$ cat src/rtl/fm_reset_sequencer.sv
// Sequenced reset release for a chain of downstream blocks.
// All stages are held in reset for a fixed time, then released one at a time,
// each waiting for the previous stage to report ready. A stage that never
// reports ready within the timeout parks the sequencer in ERROR.
//
// state    | meaning
// ---------+---------------------------------------------------------------
// ST_HOLD  | all stages in reset, counting the initial hold time
// ST_WAIT  | stages 0..idx released, waiting for stage_ready[idx]
// ST_DONE  | all stages released, ready inputs ignored
// ST_ERROR | stage timeout_stage and above back in reset, waiting for restart
module fm_reset_sequencer #(
  parameter int NUM_STAGES     = 4,
  parameter int HOLD_CYCLES    = 16,
  parameter int TIMEOUT_CYCLES = 1024
) (
  input  logic                          clock_fm,
  input  logic                          reset_fm,
  input  logic                          soft_reset_req,
  input  logic [NUM_STAGES-1:0]         stage_ready,
  output logic [NUM_STAGES-1:0]         stage_reset,
  output logic                          seq_busy,
  output logic                          seq_done,
  output logic                          timeout_err,
  output logic [$clog2(NUM_STAGES)-1:0] timeout_stage
);

  localparam int IDX_W  = $clog2(NUM_STAGES);
  localparam int HOLD_W = $clog2(HOLD_CYCLES + 1);
  localparam int WAIT_W = $clog2(TIMEOUT_CYCLES);

  localparam logic [HOLD_W-1:0] HOLD_LAST = HOLD_W'(HOLD_CYCLES - 1);
  localparam logic [WAIT_W-1:0] WAIT_LAST = WAIT_W'(TIMEOUT_CYCLES - 1);
  localparam logic [IDX_W-1:0]  IDX_LAST  = IDX_W'(NUM_STAGES - 1);

  typedef enum logic [1:0] {
    ST_HOLD  = 2'd0,
    ST_WAIT  = 2'd1,
    ST_DONE  = 2'd2,
    ST_ERROR = 2'd3
  } state_t;

  state_t                  state_q, state_d;
  logic [IDX_W-1:0]        idx_q, idx_d;
  logic [HOLD_W-1:0]       hold_cnt_q, hold_cnt_d;
  logic [WAIT_W-1:0]       wait_cnt_q, wait_cnt_d;
  logic [NUM_STAGES-1:0]   stage_reset_q, stage_reset_d;
  logic                    seq_busy_q, seq_busy_d;
  logic                    seq_done_q, seq_done_d;
  logic                    timeout_err_q, timeout_err_d;
  logic [IDX_W-1:0]        timeout_stage_q, timeout_stage_d;

  // State register; outputs are registered from the next-state decode so they
  // always line up with the state they describe.
  always_ff @(posedge clock_fm) begin
    if (reset_fm) begin
      state_q         <= ST_HOLD;
      idx_q           <= '0;
      hold_cnt_q      <= '0;
      wait_cnt_q      <= '0;
      stage_reset_q   <= '1;
      seq_busy_q      <= 1'b1;
      seq_done_q      <= 1'b0;
      timeout_err_q   <= 1'b0;
      timeout_stage_q <= '0;
    end else begin
      state_q         <= state_d;
      idx_q           <= idx_d;
      hold_cnt_q      <= hold_cnt_d;
      wait_cnt_q      <= wait_cnt_d;
      stage_reset_q   <= stage_reset_d;
      seq_busy_q      <= seq_busy_d;
      seq_done_q      <= seq_done_d;
      timeout_err_q   <= timeout_err_d;
      timeout_stage_q <= timeout_stage_d;
    end
  end

  // Next-state, stage index, counters and sticky error capture.
  always_comb begin
    state_d         = state_q;
    idx_d           = idx_q;
    hold_cnt_d      = hold_cnt_q;
    wait_cnt_d      = wait_cnt_q;
    timeout_err_d   = timeout_err_q;
    timeout_stage_d = timeout_stage_q;
    if (soft_reset_req) begin
      // Restart keeps the error record so software can still see what failed.
      state_d    = ST_HOLD;
      idx_d      = '0;
      hold_cnt_d = '0;
      wait_cnt_d = '0;
    end else begin
      case (state_q)
        ST_HOLD: begin
          if (hold_cnt_q == HOLD_LAST) begin
            state_d    = ST_WAIT;
            idx_d      = '0;
            hold_cnt_d = '0;
            wait_cnt_d = '0;
          end else begin
            hold_cnt_d = hold_cnt_q + HOLD_W'(1);
          end
        end
        ST_WAIT: begin
          // Ready is checked first so it beats a timeout in the same cycle.
          if (stage_ready[idx_q]) begin
            wait_cnt_d = '0;
            if (idx_q == IDX_LAST) begin
              state_d = ST_DONE;
            end else begin
              idx_d = idx_q + IDX_W'(1);
            end
          end else if (wait_cnt_q == WAIT_LAST) begin
            state_d         = ST_ERROR;
            wait_cnt_d      = '0;
            timeout_err_d   = 1'b1;
            timeout_stage_d = idx_q;
          end else begin
            wait_cnt_d = wait_cnt_q + WAIT_W'(1);
          end
        end
        default: ;
      endcase
    end
  end

  // Output decode from the next state, captured by the state register.
  always_comb begin
    stage_reset_d = '1;
    seq_busy_d    = 1'b0;
    seq_done_d    = 1'b0;
    case (state_d)
      ST_HOLD: begin
        seq_busy_d    = 1'b1;
        stage_reset_d = '1;
      end
      ST_WAIT: begin
        seq_busy_d = 1'b1;
        for (int j = 0; j < NUM_STAGES; j++) begin
          stage_reset_d[j] = (IDX_W'(j) > idx_d);
        end
      end
      ST_DONE: begin
        seq_done_d    = 1'b1;
        stage_reset_d = '0;
      end
      ST_ERROR: begin
        for (int j = 0; j < NUM_STAGES; j++) begin
          stage_reset_d[j] = (IDX_W'(j) >= timeout_stage_d);
        end
      end
      default: ;
    endcase
  end

  assign stage_reset   = stage_reset_q;
  assign seq_busy      = seq_busy_q;
  assign seq_done      = seq_done_q;
  assign timeout_err   = timeout_err_q;
  assign timeout_stage = timeout_stage_q;

endmodule

$ cat config.mk
export PLATFORM = asap7
export DESIGN_NAME = fm_reset_sequencer
export DESIGN_NICKNAME = d
export VERILOG_FILES = /design/src/rtl/fm_reset_sequencer.sv
export SDC_FILE = /design/constraint.sdc
export NUM_CORES = 1
export LEC_CHECK = 0
export ABC_CLOCK_PERIOD_IN_PS = 180
export BUFFER_PORTS_ARGS = -buffer_cell BUFx2_ASAP7_75t_R
export CORE_AREA = 1 1 7.5 7.7
export CORNER = BC
export CTS_CLUSTER_SIZE = 25
export DETAILED_ROUTE_END_ITERATION = 6
export DIE_AREA = 0 0 8.5 8.7
export PLACE_DENSITY = 0.8
export SLEW_MARGIN = 20
export SYNTH_ARGS = -nofsm -noshare
export SYNTH_HDL_FRONTEND = slang
export SYNTH_SLANG_ARGS = --single-unit
$ cat constraint.sdc
# times in ps, capacitances in fF
create_clock -name clock_fm -period 180 [get_ports clock_fm]
set_input_delay 45 -clock clock_fm [delete_from_list [all_inputs] [get_ports clock_fm]]
set_output_delay 45 -clock clock_fm [all_outputs]
set_load 0.5 [all_outputs]
==> results of run 1 <==
final timing paths:
path                                                 start  depth (start not counted)                     endpoint
worst max-delay path            hold_cnt_q[2]$_SDFFE_PP0P_                          5   wait_cnt_q[3]$_SDFFE_PP0P_
worst min-delay path                              reset_fm                          2  timeout_stage[0]$_SDFF_PP0_
worst max register to register  hold_cnt_q[2]$_SDFFE_PP0P_                          5   wait_cnt_q[3]$_SDFFE_PP0P_
worst min register to register    timeout_err$_SDFFE_PP0P_                          2     timeout_err$_SDFFE_PP0P_
state kept, by name, indices dropped and copies added, names as in the netlist:
register,count
hold_cnt_q,5
idx_q,2
seq_busy,1
seq_done,1
stage_reset,4
state_q,2
timeout_err,1
timeout_stage,2
wait_cnt_q,10
power groups by stage:
| stage | clock [mW] | combinational [mW] | sequential [mW] |
|---|---|---|---|
| after floorplan | 0 | 0.0132 | 0.244 |
| after global placement | 0 | 0.0205 | 0.243 |
| after detailed placement | 0 | 0.0208 | 0.244 |
| after CTS | 0.102 | 0.0212 | 0.234 |
| after global routing | 0.109 | 0.0224 | 0.235 |
| final | 0.103 | 0.0215 | 0.234 |
area by class of cell:
type,count,share of cell area (%)
clock inverters,1,0.264
repair buffers,61,19.4
multi-input cells,108,41.2
clock buffers,3,0.792
inverters,21,3.65
well taps,48,5.07
flip-flops and latches,28,29.6
logic make-up (layout without fill, tap and decap cells):
logic type | Yosys count | count (layout) | share of synthesized area [%]
buf+inv | 28 | 86 | 8.57
compound gates | 33 | 33 | 18.4
simple gates | 70 | 70 | 30.5
xor+xnor | 5 | 5 | 3.80
flops | 28 | 28 | 38.7
critical path: stages, from the launching register on:
cell	delay (ps)
DFFHQNx1_ASAP7_75t_R	43
OR4x1_ASAP7_75t_R	33
OA22x2_ASAP7_75t_R	28
OR4x1_ASAP7_75t_R	36
XOR2x2_ASAP7_75t_R	27
AND3x1_ASAP7_75t_R	19
stage by stage:
stage	std cells	hold WS, ps	setup TNS (ps)
global placement	259	46.3	-91.0
detailed placement	259	46.9	-117
floorplan	164	45.4	-118
CTS	266	18.3	-73.1
finish	270	17.7	-75.8
global route	270	17.3	-147
cells in the mapped netlist (2+ instances only):
cell | instances | share of area (%)
OA21x2_ASAP7_75t_R | 7 | 3.4
OR3x2_ASAP7_75t_R | 2 | 0.97
BUFx6f_ASAP7_75t_R | 4 | 2.8
OA211x2_ASAP7_75t_R | 3 | 1.7
OAI21x1_ASAP7_75t_R | 7 | 3.9
NOR2x1_ASAP7_75t_R | 8 | 3.3
BUFx2_ASAP7_75t_R | 2 | 0.69
AND4x1_ASAP7_75t_R | 4 | 1.9
OR4x1_ASAP7_75t_R | 5 | 2.4
DFFHQNx1_ASAP7_75t_R | 28 | 39
OR2x2_ASAP7_75t_R | 7 | 2.9
INVx1_ASAP7_75t_R | 18 | 3.7
OA22x2_ASAP7_75t_R | 2 | 1.4
OR3x1_ASAP7_75t_R | 10 | 4.1
NAND2x1_ASAP7_75t_R | 11 | 4.6
INVx2_ASAP7_75t_R | 3 | 0.83
OAI22x1_ASAP7_75t_R | 2 | 1.4
AND3x1_ASAP7_75t_R | 11 | 4.6
AND2x2_ASAP7_75t_R | 8 | 3.3
AO21x1_ASAP7_75t_R | 7 | 2.9
XOR2x2_ASAP7_75t_R | 4 | 3.0
routing by layer:
| metal | vias up | wire length (um) | global-route usage [%] |
|---|---|---|---|
| M1 | 674 | - | - |
| M2 | 837 | 134 | 12.6 |
| M3 | 60 | 209 | 15.7 |
| M4 | 12 | 19 | 1.57 |
| M5 | 0 | 12 | 1.85 |
| M6 | 0 | 0 | 0 |
| M7 | - | 0 | 0 |
repair_timing:
action                                  in CTS  in global routing
cloned                                       0                  0
resized for setup                            5                  3
hold buffers                                 0                  0
setup buffers                                3                  4
endpoints found under the setup margin      14                 19
pin swaps                                   22                 14
==> impl_metrics.xml, run 1 <==
<?xml version="1.0" encoding="UTF-8"?>
<metrics>
  <group name="timing">
    <metric name="fin_ws" unit="ps">-14.4</metric>
    <metric name="fin_clk_skew" unit="ps">5.22</metric>
    <metric name="worst_slew_pin_tran" unit="ps">60.1</metric>
    <metric name="final_critical_period" unit="ps">194</metric>
    <metric name="setup_violations" unit="">9</metric>
    <metric name="slew_viol_final" unit="">0</metric>
    <metric name="setup_repair_after_global_routing_missed_its_margin" unit="">yes</metric>
    <metric name="max_clock_freq" unit="GHz">5.14</metric>
    <metric name="ratio_of_final_minimum_period_to_clock_period" unit="%">108</metric>
    <metric name="number_of_hold_violations_in_the_final_report" unit="">0</metric>
    <metric name="max_slew_margin" unit="%">81.2</metric>
  </group>
  <group name="cts">
    <metric name="clock-sinks" unit="">28</metric>
    <metric name="clock_transition_at_the_registers_of_the_reported_paths" unit="ps">38</metric>
    <metric name="cts-buffers-inserted" unit="">3</metric>
    <metric name="insertion_delay" unit="ps">40</metric>
    <metric name="cts-root-buf" unit="">BUFx2_ASAP7_75t_R</metric>
    <metric name="clock_tree_from_tritoncts" unit="">done</metric>
    <metric name="htreeDepth" unit="">1</metric>
    <metric name="max-clock-path-buffers" unit="">2</metric>
  </group>
  <group name="die">
    <metric name="row_count" unit="">24</metric>
    <metric name="fp.dieH" unit="um">8.70</metric>
    <metric name="floorplan.core_area" unit="um^2">41.6</metric>
    <metric name="die_w" unit="um">8.50</metric>
    <metric name="floorplan.initialDensity" unit="%">50.7</metric>
    <metric name="number_of_primary_i_o_pins" unit="">16</metric>
    <metric name="dieArea" unit="um^2">74.0</metric>
  </group>
  <group name="synth">
    <metric name="synth_seq_area_share" unit="%">38.7</metric>
    <metric name="postSynthNetCount" unit="">171</metric>
    <metric name="total_of_flip_flops_plus_latches_after_synthesis" unit="">28</metric>
    <metric name="yosys_warnings" unit="">1</metric>
    <metric name="synthFlopType" unit="">DFFHQNx1_ASAP7_75t_R</metric>
    <metric name="synth_area" unit="um^2">21.1</metric>
    <metric name="post_synth_inst_count" unit="">164</metric>
    <metric name="synth_cell_type_count" unit="">32</metric>
    <metric name="async_flop_share" unit="%">0</metric>
    <metric name="syn_area_per_cell" unit="um^2">0.129</metric>
  </group>
  <group name="global_routing">
    <metric name="combined_global_route_utilization_of_all_metal_layers" unit="%">6.65</metric>
    <metric name="grt_max_degree" unit="">17</metric>
    <metric name="first_global_vias" unit="">1569</metric>
    <metric name="grt_overflow" unit="">0</metric>
    <metric name="first_pass_grt_wire_length" unit="um">634</metric>
  </group>
  <group name="route">
    <metric name="drt_antenna_net_count" unit="">0</metric>
    <metric name="dr_total_vias" unit="">1583</metric>
    <metric name="vias_per_cell" unit="">5.86</metric>
    <metric name="post_drt_wl_per_cell" unit="um">1.39</metric>
    <metric name="detailedRoute.firstIterationViolations" unit="">40</metric>
    <metric name="detail_route.drc_violations" unit="">0</metric>
    <metric name="first_pass_iters" unit="">2</metric>
    <metric name="wl" unit="um">376</metric>
  </group>
  <group name="power_and_ir_drop">
    <metric name="comb_power_share" unit="%">6.0</metric>
    <metric name="power.share.clock" unit="%">28.6</metric>
    <metric name="pwr-share-seq" unit="%">65.4</metric>
    <metric name="p_int" unit="mW">0.270</metric>
    <metric name="netSwitchingPower" unit="mW">0.0882</metric>
    <metric name="power.ir.vdd_worst" unit="V">0.00417</metric>
    <metric name="power.leakage" unit="nW">21.7</metric>
    <metric name="power.density_cell_area" unit="mW/mm^2">13000</metric>
    <metric name="fin_total_pwr" unit="mW">0.358</metric>
    <metric name="p_sw_share" unit="%">24.6</metric>
  </group>
  <group name="min_path">
    <metric name="timing.hold.worst.class" unit="">primary input to flip-flop</metric>
  </group>
  <group name="worst_setup_path">
    <metric name="cp_data_arrival_time" unit="ps">224</metric>
    <metric name="timing.reg2reg.setup_slack" unit="ps">-14</metric>
    <metric name="worst_setup_sp_type" unit="">flip-flop</metric>
    <metric name="cp_max_fo" unit="">6</metric>
    <metric name="end_kind" unit="">flip-flop</metric>
    <metric name="cp_data_required_time" unit="ps">210</metric>
    <metric name="critPathKind" unit="">flip-flop to flip-flop</metric>
  </group>
  <group name="final_layout">
    <metric name="multi_input_area" unit="um^2">11.4</metric>
    <metric name="final.fill_count" unit="">199</metric>
    <metric name="mostFrequentLayoutCell" unit="">BUFx3_ASAP7_75t_R</metric>
    <metric name="post-route-cell-area" unit="um^2">27.6</metric>
    <metric name="area.sequential" unit="um^2">8.18</metric>
    <metric name="nNetsFinal" unit="">230</metric>
    <metric name="flow.area_growth_from_synthesis" unit="%">30.8</metric>
    <metric name="antenna_cell_count" unit="">0</metric>
    <metric name="fin_util" unit="%">66.3</metric>
    <metric name="drive_gt1_share" unit="%">50.9</metric>
    <metric name="final_cell_mix" unit="">42 x BUFx3_ASAP7_75t_R, 27 x DFFHQNx1_ASAP7_75t_R, 18 x BUFx2_ASAP7_75t_R</metric>
  </group>
  <group name="place">
    <metric name="post_place_setup_slack" unit="ps">-16.3</metric>
    <metric name="routabilityCongestion" unit="">0.489</metric>
    <metric name="port_buffers" unit="">15</metric>
    <metric name="dp_hpwl" unit="um">308</metric>
    <metric name="placement.cell_area" unit="um^2">26.4</metric>
  </group>
  <group name="job">
    <metric name="max-cap-violations" unit="">0</metric>
  </group>
  <group name="run_status">
    <metric name="run_status" unit="">complete, but fails checks</metric>
    <metric name="failed_checks" unit="">negative setup slack</metric>
  </group>
</metrics>
Power figures use the tool's default switching activity.
==> run 2: changes to the inputs <==
--- a/config.mk
+++ b/config.mk
@@ -7,12 +7,12 @@
 export LEC_CHECK = 0
 export ABC_CLOCK_PERIOD_IN_PS = 180
 export BUFFER_PORTS_ARGS = -buffer_cell BUFx2_ASAP7_75t_R
-export CORE_AREA = 1 1 7.5 7.7
+export CORE_AREA = 1 1 8.3 8.5
 export CORNER = BC
 export CTS_CLUSTER_SIZE = 25
 export DETAILED_ROUTE_END_ITERATION = 6
-export DIE_AREA = 0 0 8.5 8.7
-export PLACE_DENSITY = 0.8
+export DIE_AREA = 0 0 9.3 9.5
+export PLACE_DENSITY = 0.68
 export SLEW_MARGIN = 20
 export SYNTH_ARGS = -nofsm -noshare
 export SYNTH_HDL_FRONTEND = slang
==> impl_metrics.xml, run 2 (synthesis gave the netlist of run 1 again) <==
<?xml version="1.0" encoding="UTF-8"?>
<metrics>
  <group name="worst_setup_path">
    <metric name="cp_max_fo" unit="">4</metric>
    <metric name="path_depth" unit="">6</metric>
    <metric name="reg2reg_launch_point" unit="">wait_cnt_q[3]$_SDFFE_PP0P_</metric>
    <metric name="end_kind" unit="">flip-flop</metric>
    <metric name="path_cells" unit="">OR5x1, OR3x2, OA21x2, OA21x2, AO21x2, OR3x2</metric>
    <metric name="critPathKind" unit="">flip-flop to flip-flop</metric>
    <metric name="path_delay_family" unit="">simple AND/OR/NAND/NOR gates</metric>
    <metric name="cp_data_required_time" unit="ps">219</metric>
    <metric name="timing.reg2reg.setup_slack" unit="ps">-12</metric>
    <metric name="path_buf_inv" unit="">0</metric>
    <metric name="setup.worst_path.end" unit="">stage_reset[1]$_SDFF_PP1_</metric>
    <metric name="critPathLaunch" unit="">wait_cnt_q[3]$_SDFFE_PP0P_</metric>
    <metric name="cp_data_arrival_time" unit="ps">231</metric>
    <metric name="worst_setup_sp_type" unit="">flip-flop</metric>
    <metric name="r2r-end" unit="">stage_reset[1]$_SDFF_PP1_</metric>
    <metric name="worst_r2r_path_depth" unit="">6</metric>
    <metric name="critPathSlowestCell" unit="">DFFHQNx1_ASAP7_75t_R</metric>
    <metric name="timing.critical_path.slowest_cell_delay" unit="ps">44</metric>
  </group>
  <group name="place">
    <metric name="dp_cells" unit="">267</metric>
    <metric name="dp_hpwl" unit="um">286</metric>
    <metric name="routabilityCongestion" unit="">0.501</metric>
    <metric name="port_buffers" unit="">15</metric>
  </group>
  <group name="cts">
    <metric name="clock_transition_at_the_registers_of_the_reported_paths" unit="ps">38</metric>
    <metric name="cts-root-buf" unit="">BUFx2_ASAP7_75t_R</metric>
    <metric name="post_cts_hold_buffers" unit="">0</metric>
    <metric name="clock_tree_from_tritoncts" unit="">done</metric>
    <metric name="htreeDepth" unit="">1</metric>
    <metric name="max-clock-path-buffers" unit="">2</metric>
    <metric name="insertion_delay" unit="ps">40</metric>
    <metric name="clock-sinks" unit="">28</metric>
    <metric name="cts-buffers-inserted" unit="">3</metric>
  </group>
  <group name="final_layout">
    <metric name="largest_register" unit="">wait_cnt_q</metric>
    <metric name="antenna_cell_count" unit="">0</metric>
    <metric name="drive_gt1_share" unit="%">50.9</metric>
    <metric name="mostFrequentLayoutCell" unit="">BUFx3_ASAP7_75t_R</metric>
    <metric name="nNetsFinal" unit="">234</metric>
    <metric name="flow.area_growth_from_synthesis" unit="%">33.0</metric>
    <metric name="final_cell_mix" unit="">46 x BUFx3_ASAP7_75t_R, 27 x DFFHQNx1_ASAP7_75t_R, 18 x BUFx2_ASAP7_75t_R</metric>
    <metric name="final_cells" unit="">280</metric>
    <metric name="largest_reg_flops" unit="">10</metric>
  </group>
  <group name="route">
    <metric name="detail_route.drc_violations" unit="">0</metric>
    <metric name="first_pass_iters" unit="">3</metric>
    <metric name="wl" unit="um">366</metric>
    <metric name="routedLengthm2" unit="um">156</metric>
    <metric name="dr_total_vias" unit="">1546</metric>
    <metric name="post_drt_wl_per_cell" unit="um">1.31</metric>
    <metric name="m4_length" unit="um">17</metric>
    <metric name="vias_per_cell" unit="">5.52</metric>
    <metric name="routed_m3_length" unit="um">183</metric>
    <metric name="detailedRoute.firstIterationViolations" unit="">19</metric>
    <metric name="drt_antenna_net_count" unit="">0</metric>
  </group>
  <group name="die">
    <metric name="floorplan.core_area" unit="um^2">52.8</metric>
    <metric name="dieArea" unit="um^2">88.4</metric>
    <metric name="fp.dieH" unit="um">9.50</metric>
    <metric name="floorplan.initialDensity" unit="%">40.0</metric>
    <metric name="die_w" unit="um">9.30</metric>
    <metric name="row_count" unit="">27</metric>
    <metric name="number_of_primary_i_o_pins" unit="">16</metric>
  </group>
  <group name="timing">
    <metric name="final_critical_period" unit="ps">192</metric>
    <metric name="max_slew_margin" unit="%">80.9</metric>
    <metric name="max_clock_freq" unit="GHz">5.20</metric>
    <metric name="slew_viol_final" unit="">0</metric>
    <metric name="fin_clk_skew" unit="ps">4.84</metric>
    <metric name="setup_repair_after_global_routing_missed_its_margin" unit="">yes</metric>
    <metric name="fin_ws" unit="ps">-12.4</metric>
    <metric name="number_of_hold_violations_in_the_final_report" unit="">0</metric>
    <metric name="setup_violations" unit="">13</metric>
    <metric name="ratio_of_final_minimum_period_to_clock_period" unit="%">107</metric>
    <metric name="worst_slew_pin_tran" unit="ps">61.1</metric>
  </group>
  <group name="job">
    <metric name="max-cap-violations" unit="">0</metric>
  </group>
  <group name="min_path">
    <metric name="timing.hold.worst.class" unit="">primary input to flip-flop</metric>
  </group>
  <group name="run_status">
    <metric name="run_status" unit="">complete, but fails checks</metric>
    <metric name="failed_checks" unit="">negative setup slack</metric>
  </group>
  <group name="global_routing">
    <metric name="grt_overflow" unit="">0</metric>
    <metric name="combined_global_route_utilization_of_all_metal_layers" unit="%">5.26</metric>
    <metric name="first_pass_grt_wire_length" unit="um">608</metric>
    <metric name="grt_max_degree" unit="">17</metric>
    <metric name="first_global_vias" unit="">1490</metric>
  </group>
  <group name="power_and_ir_drop">
    <metric name="power.ir.vdd_worst" unit="V">0.00416</metric>
    <metric name="fin_total_pwr" unit="mW">0.356</metric>
    <metric name="power.density_cell_area" unit="mW/mm^2">12700</metric>
    <metric name="power.leakage" unit="nW">22.3</metric>
  </group>
</metrics>
==> run 2: report_power, final <==
part	internal, mW	total (mW)	leakage [nW]	switching [mW]
Combinational	0.00982	0.0212	17.6	0.0114
Clock	0.0264	0.101	0.179	0.0741
Sequential	0.234	0.234	4.45	0.000445
Total	0.270	0.356	22.3	0.0860
==> run 2: per-layer routing <==
metal / track usage (%) / up-vias / share of wire [%]
M1: - / 682 / -
M2: 11.7 / 813 / 43
M3: 11.1 / 43 / 50
M4: 1.01 / 8 / 4.6
M5: 1.57 / 0 / 2.2
M6: 0 / 0 / 0
M7: 0 / - / 0
==> run 2: cell type report <==
type	instances	area (um^2)
clock inverter	1	0.0729
sequential	28	8.18
timing repair buffer	65	5.70
multi-input combinational	108	11.3
inverter	21	0.977
fill	278	24.7
clock buffer	3	0.219
tap	54	1.57
==> run 2: timing repair <==
action | CTS | global route
pin swaps | 14 | 11
resized for setup | 2 | 6
setup buffers | 2 | 7
setup endpoints to repair | 13 | 19
==> run 2: stage by stage <==
step	util, %	area (um^2)	setup slack (ps)	setup TNS, ps	hold slack (ps)
6_report	53.2	28.1	-12.4	-66.9	18.0
5_1_grt	53.2	28.1	-17.4	-144	18.2
4_1_cts	51.5	27.2	-10.9	-64.1	18.8
3_5_place_dp	50.5	26.7	-14.2	-107	46.5
3_3_place_gp	50.5	26.7	-14.2	-106	46.2
2_1_floorplan	-	21.2	-21.5	-118	45.4
==> run 2: how the worst min path moves through the flow <==
stage | startpoint | end | cells past startpoint
global placement | timeout_err$_SDFFE_PP0P_ | timeout_err$_SDFFE_PP0P_ | 2
finish | reset_fm | idx_q[0]$_SDFF_PP0_ | 2
CTS | reset_fm | idx_q[0]$_SDFF_PP0_ | 2
detailed placement | timeout_err$_SDFFE_PP0P_ | timeout_err$_SDFFE_PP0P_ | 2
floorplan | timeout_err$_SDFFE_PP0P_ | timeout_err$_SDFFE_PP0P_ | 2
global route | reset_fm | timeout_stage[0]$_SDFF_PP0_ | 2
==> run 3: changes to the inputs <==
--- a/config.mk
+++ b/config.mk
@@ -7,12 +7,13 @@
 export LEC_CHECK = 0
 export ABC_CLOCK_PERIOD_IN_PS = 180
 export BUFFER_PORTS_ARGS = -buffer_cell BUFx2_ASAP7_75t_R
-export CORE_AREA = 1 1 8.3 8.5
+export CAP_MARGIN = 20
+export CORE_AREA = 1 1 8.4 8.6
 export CORNER = BC
 export CTS_CLUSTER_SIZE = 25
 export DETAILED_ROUTE_END_ITERATION = 6
-export DIE_AREA = 0 0 9.3 9.5
-export PLACE_DENSITY = 0.68
+export DIE_AREA = 0 0 9.4 9.6
+export PLACE_DENSITY = 0.67
 export SLEW_MARGIN = 20
 export SYNTH_ARGS = -nofsm -noshare
 export SYNTH_HDL_FRONTEND = slang
==> impl_metrics.xml, run 3 (synthesis gave the netlist of run 1 again) <==
<?xml version="1.0" encoding="UTF-8"?>
<metrics>
  <group name="timing">
    <metric name="slew_viol_final" unit="">0</metric>
    <metric name="final_critical_period" unit="ps">192</metric>
    <metric name="ratio_of_final_minimum_period_to_clock_period" unit="%">107</metric>
    <metric name="max_clock_freq" unit="GHz">5.21</metric>
    <metric name="max_slew_margin" unit="%">80.3</metric>
    <metric name="worst_slew_pin_tran" unit="ps">62.9</metric>
    <metric name="setup_violations" unit="">12</metric>
    <metric name="fin_ws" unit="ps">-12.0</metric>
    <metric name="fin_clk_skew" unit="ps">3.73</metric>
    <metric name="setup_repair_after_global_routing_missed_its_margin" unit="">yes</metric>
    <metric name="number_of_hold_violations_in_the_final_report" unit="">0</metric>
  </group>
  <group name="run_status">
    <metric name="failed_checks" unit="">negative setup slack</metric>
    <metric name="run_status" unit="">complete, but fails checks</metric>
  </group>
  <group name="min_path">
    <metric name="timing.hold.worst.class" unit="">primary input to flip-flop</metric>
    <metric name="timing.hold.worst_path_depth" unit="">2</metric>
  </group>
  <group name="power_and_ir_drop">
    <metric name="power.density_cell_area" unit="mW/mm^2">12700</metric>
    <metric name="power.leakage" unit="nW">23.0</metric>
    <metric name="power.ir.vdd_worst" unit="V">0.00385</metric>
  </group>
  <group name="route">
    <metric name="drt_antenna_net_count" unit="">0</metric>
    <metric name="dr_total_vias" unit="">1601</metric>
    <metric name="detailedRoute.firstIterationViolations" unit="">19</metric>
    <metric name="first_pass_iters" unit="">2</metric>
    <metric name="post_drt_wl_per_cell" unit="um">1.31</metric>
    <metric name="vias_per_cell" unit="">5.64</metric>
    <metric name="detail_route.drc_violations" unit="">0</metric>
    <metric name="wl" unit="um">373</metric>
  </group>
  <group name="worst_setup_path">
    <metric name="cp_max_fo" unit="">4</metric>
    <metric name="path_cells" unit="">OR4x1, OA22x2, OR4x1, NOR2x1, XNOR2x2, AND2x2</metric>
    <metric name="end_kind" unit="">flip-flop</metric>
    <metric name="path_delay_family" unit="">simple AND/OR/NAND/NOR gates</metric>
    <metric name="path_depth" unit="">6</metric>
    <metric name="cp_data_required_time" unit="ps">211</metric>
    <metric name="path_buf_inv" unit="">0</metric>
    <metric name="critPathKind" unit="">flip-flop to flip-flop</metric>
    <metric name="critPathSlowestCell" unit="">DFFHQNx1_ASAP7_75t_R</metric>
    <metric name="worst_r2r_path_depth" unit="">6</metric>
    <metric name="timing.critical_path.slowest_cell_delay" unit="ps">43</metric>
    <metric name="worst_setup_sp_type" unit="">flip-flop</metric>
    <metric name="timing.reg2reg.setup_slack" unit="ps">-12</metric>
    <metric name="cp_data_arrival_time" unit="ps">223</metric>
    <metric name="cp_common_cell" unit="">OR4x1_ASAP7_75t_R</metric>
  </group>
  <group name="cts">
    <metric name="clock_transition_at_the_registers_of_the_reported_paths" unit="ps">35</metric>
    <metric name="htreeDepth" unit="">1</metric>
    <metric name="clock-sinks" unit="">28</metric>
    <metric name="cts-root-buf" unit="">BUFx2_ASAP7_75t_R</metric>
    <metric name="max-clock-path-buffers" unit="">2</metric>
    <metric name="insertion_delay" unit="ps">39</metric>
    <metric name="clock_tree_from_tritoncts" unit="">done</metric>
    <metric name="cts-buffers-inserted" unit="">3</metric>
  </group>
  <group name="final_layout">
    <metric name="largest_register" unit="">wait_cnt_q</metric>
    <metric name="flow.area_growth_from_synthesis" unit="%">35.4</metric>
    <metric name="antenna_cell_count" unit="">0</metric>
    <metric name="multi_input_area" unit="um^2">11.4</metric>
    <metric name="drive_gt1_share" unit="%">52.2</metric>
    <metric name="final_cells" unit="">284</metric>
    <metric name="post-route-cell-area" unit="um^2">28.6</metric>
    <metric name="mostFrequentLayoutCell" unit="">BUFx3_ASAP7_75t_R</metric>
    <metric name="nNetsFinal" unit="">238</metric>
    <metric name="final.fill_count" unit="">300</metric>
    <metric name="largest_reg_flops" unit="">10</metric>
    <metric name="fin_util" unit="%">53.3</metric>
    <metric name="area.sequential" unit="um^2">8.16</metric>
    <metric name="final_cell_mix" unit="">49 x BUFx3_ASAP7_75t_R, 28 x DFFHQNx1_ASAP7_75t_R, 18 x BUFx2_ASAP7_75t_R</metric>
  </group>
  <group name="job">
    <metric name="max-cap-violations" unit="">0</metric>
  </group>
  <group name="die">
    <metric name="fp.dieH" unit="um">9.60</metric>
    <metric name="floorplan.initialDensity" unit="%">39.4</metric>
    <metric name="dieArea" unit="um^2">90.2</metric>
    <metric name="row_count" unit="">27</metric>
    <metric name="floorplan.core_area" unit="um^2">53.5</metric>
    <metric name="die_w" unit="um">9.40</metric>
    <metric name="number_of_primary_i_o_pins" unit="">16</metric>
  </group>
  <group name="place">
    <metric name="dp_hpwl" unit="um">293</metric>
    <metric name="routabilityCongestion" unit="">0.501</metric>
    <metric name="port_buffers" unit="">15</metric>
    <metric name="dp_cells" unit="">267</metric>
    <metric name="placement.cell_area" unit="um^2">26.7</metric>
    <metric name="post_place_setup_slack" unit="ps">-17.8</metric>
  </group>
  <group name="global_routing">
    <metric name="grt_max_degree" unit="">16</metric>
    <metric name="first_global_vias" unit="">1534</metric>
    <metric name="first_pass_grt_wire_length" unit="um">634</metric>
    <metric name="grt_overflow" unit="">0</metric>
    <metric name="combined_global_route_utilization_of_all_metal_layers" unit="%">5.46</metric>
  </group>
</metrics>
[run 3: cell count changes in the layout (fill, tap and decap cells not counted), sizes merged]
cell,change
BUF,+5
INV,-1
[run 3: layout make-up]
cell class | count | area share, %
Multi-Input combinational cell | 108 | 39.8
Sequential cell | 28 | 28.6
Timing Repair Buffer | 69 | 21.4
Tap cell | 54 | 5.51
Inverter | 21 | 3.52
Clock buffer | 4 | 1.17
[run 3: final timing paths]
check	end	startpoint
max reg2reg	wait_cnt_q[4]$_SDFFE_PP0P_	hold_cnt_q[1]$_SDFFE_PP0P_
min	timeout_stage[1]$_SDFF_PP0_	reset_fm
min reg2reg	timeout_err$_SDFFE_PP0P_	timeout_err$_SDFFE_PP0P_
max	wait_cnt_q[4]$_SDFFE_PP0P_	hold_cnt_q[1]$_SDFFE_PP0P_
[run 3: stage by stage]
step           power, mW  setup TNS, ps  hold slack, ps
2_1_floorplan      0.257           -118            45.4
3_3_place_gp       0.264           -114            46.4
3_5_place_dp       0.264           -121            47.1
4_1_cts            0.364          -80.5            15.6
5_1_grt            0.371           -147            15.6
6_report           0.364          -79.4            15.5
[run 3: layer usage]
metal	share of wire, %	up-vias	global-route usage (%)	routed length [um]
M1	-	690	-	-
M6	0	0	0	0
M5	2.4	0	1.95	9
M7	0	-	0	0
M3	52	45	12.0	193
M2	39	857	10.9	147
M4	5.9	9	1.46	22
[run 3: timing repair]
action / in CTS / in global routing
hold buffers: 0 / 0
setup buffers: 8 / 5
endpoints found under the setup margin: 15 / 17
gates resized for setup: 3 / 6
pin swaps: 15 / 13
[run 3: where the power goes]
group | internal (mW) | total [mW] | switching, mW
Combinational | 0.00970 | 0.0214 | 0.0117
Clock | 0.0363 | 0.108 | 0.0718
Sequential | 0.234 | 0.234 | 0.000422
Total | 0.280 | 0.364 | 0.0839
[run 3: worst register-to-register path, stage delays in order, from the launching register on]
cell and delay (ps):
DFFHQNx1_ASAP7_75t_R 43, OR4x1_ASAP7_75t_R 34, OA22x2_ASAP7_75t_R 26, OR4x1_ASAP7_75t_R 35
NOR2x1_ASAP7_75t_R 11, XNOR2x2_ASAP7_75t_R 21, AND2x2_ASAP7_75t_R 14
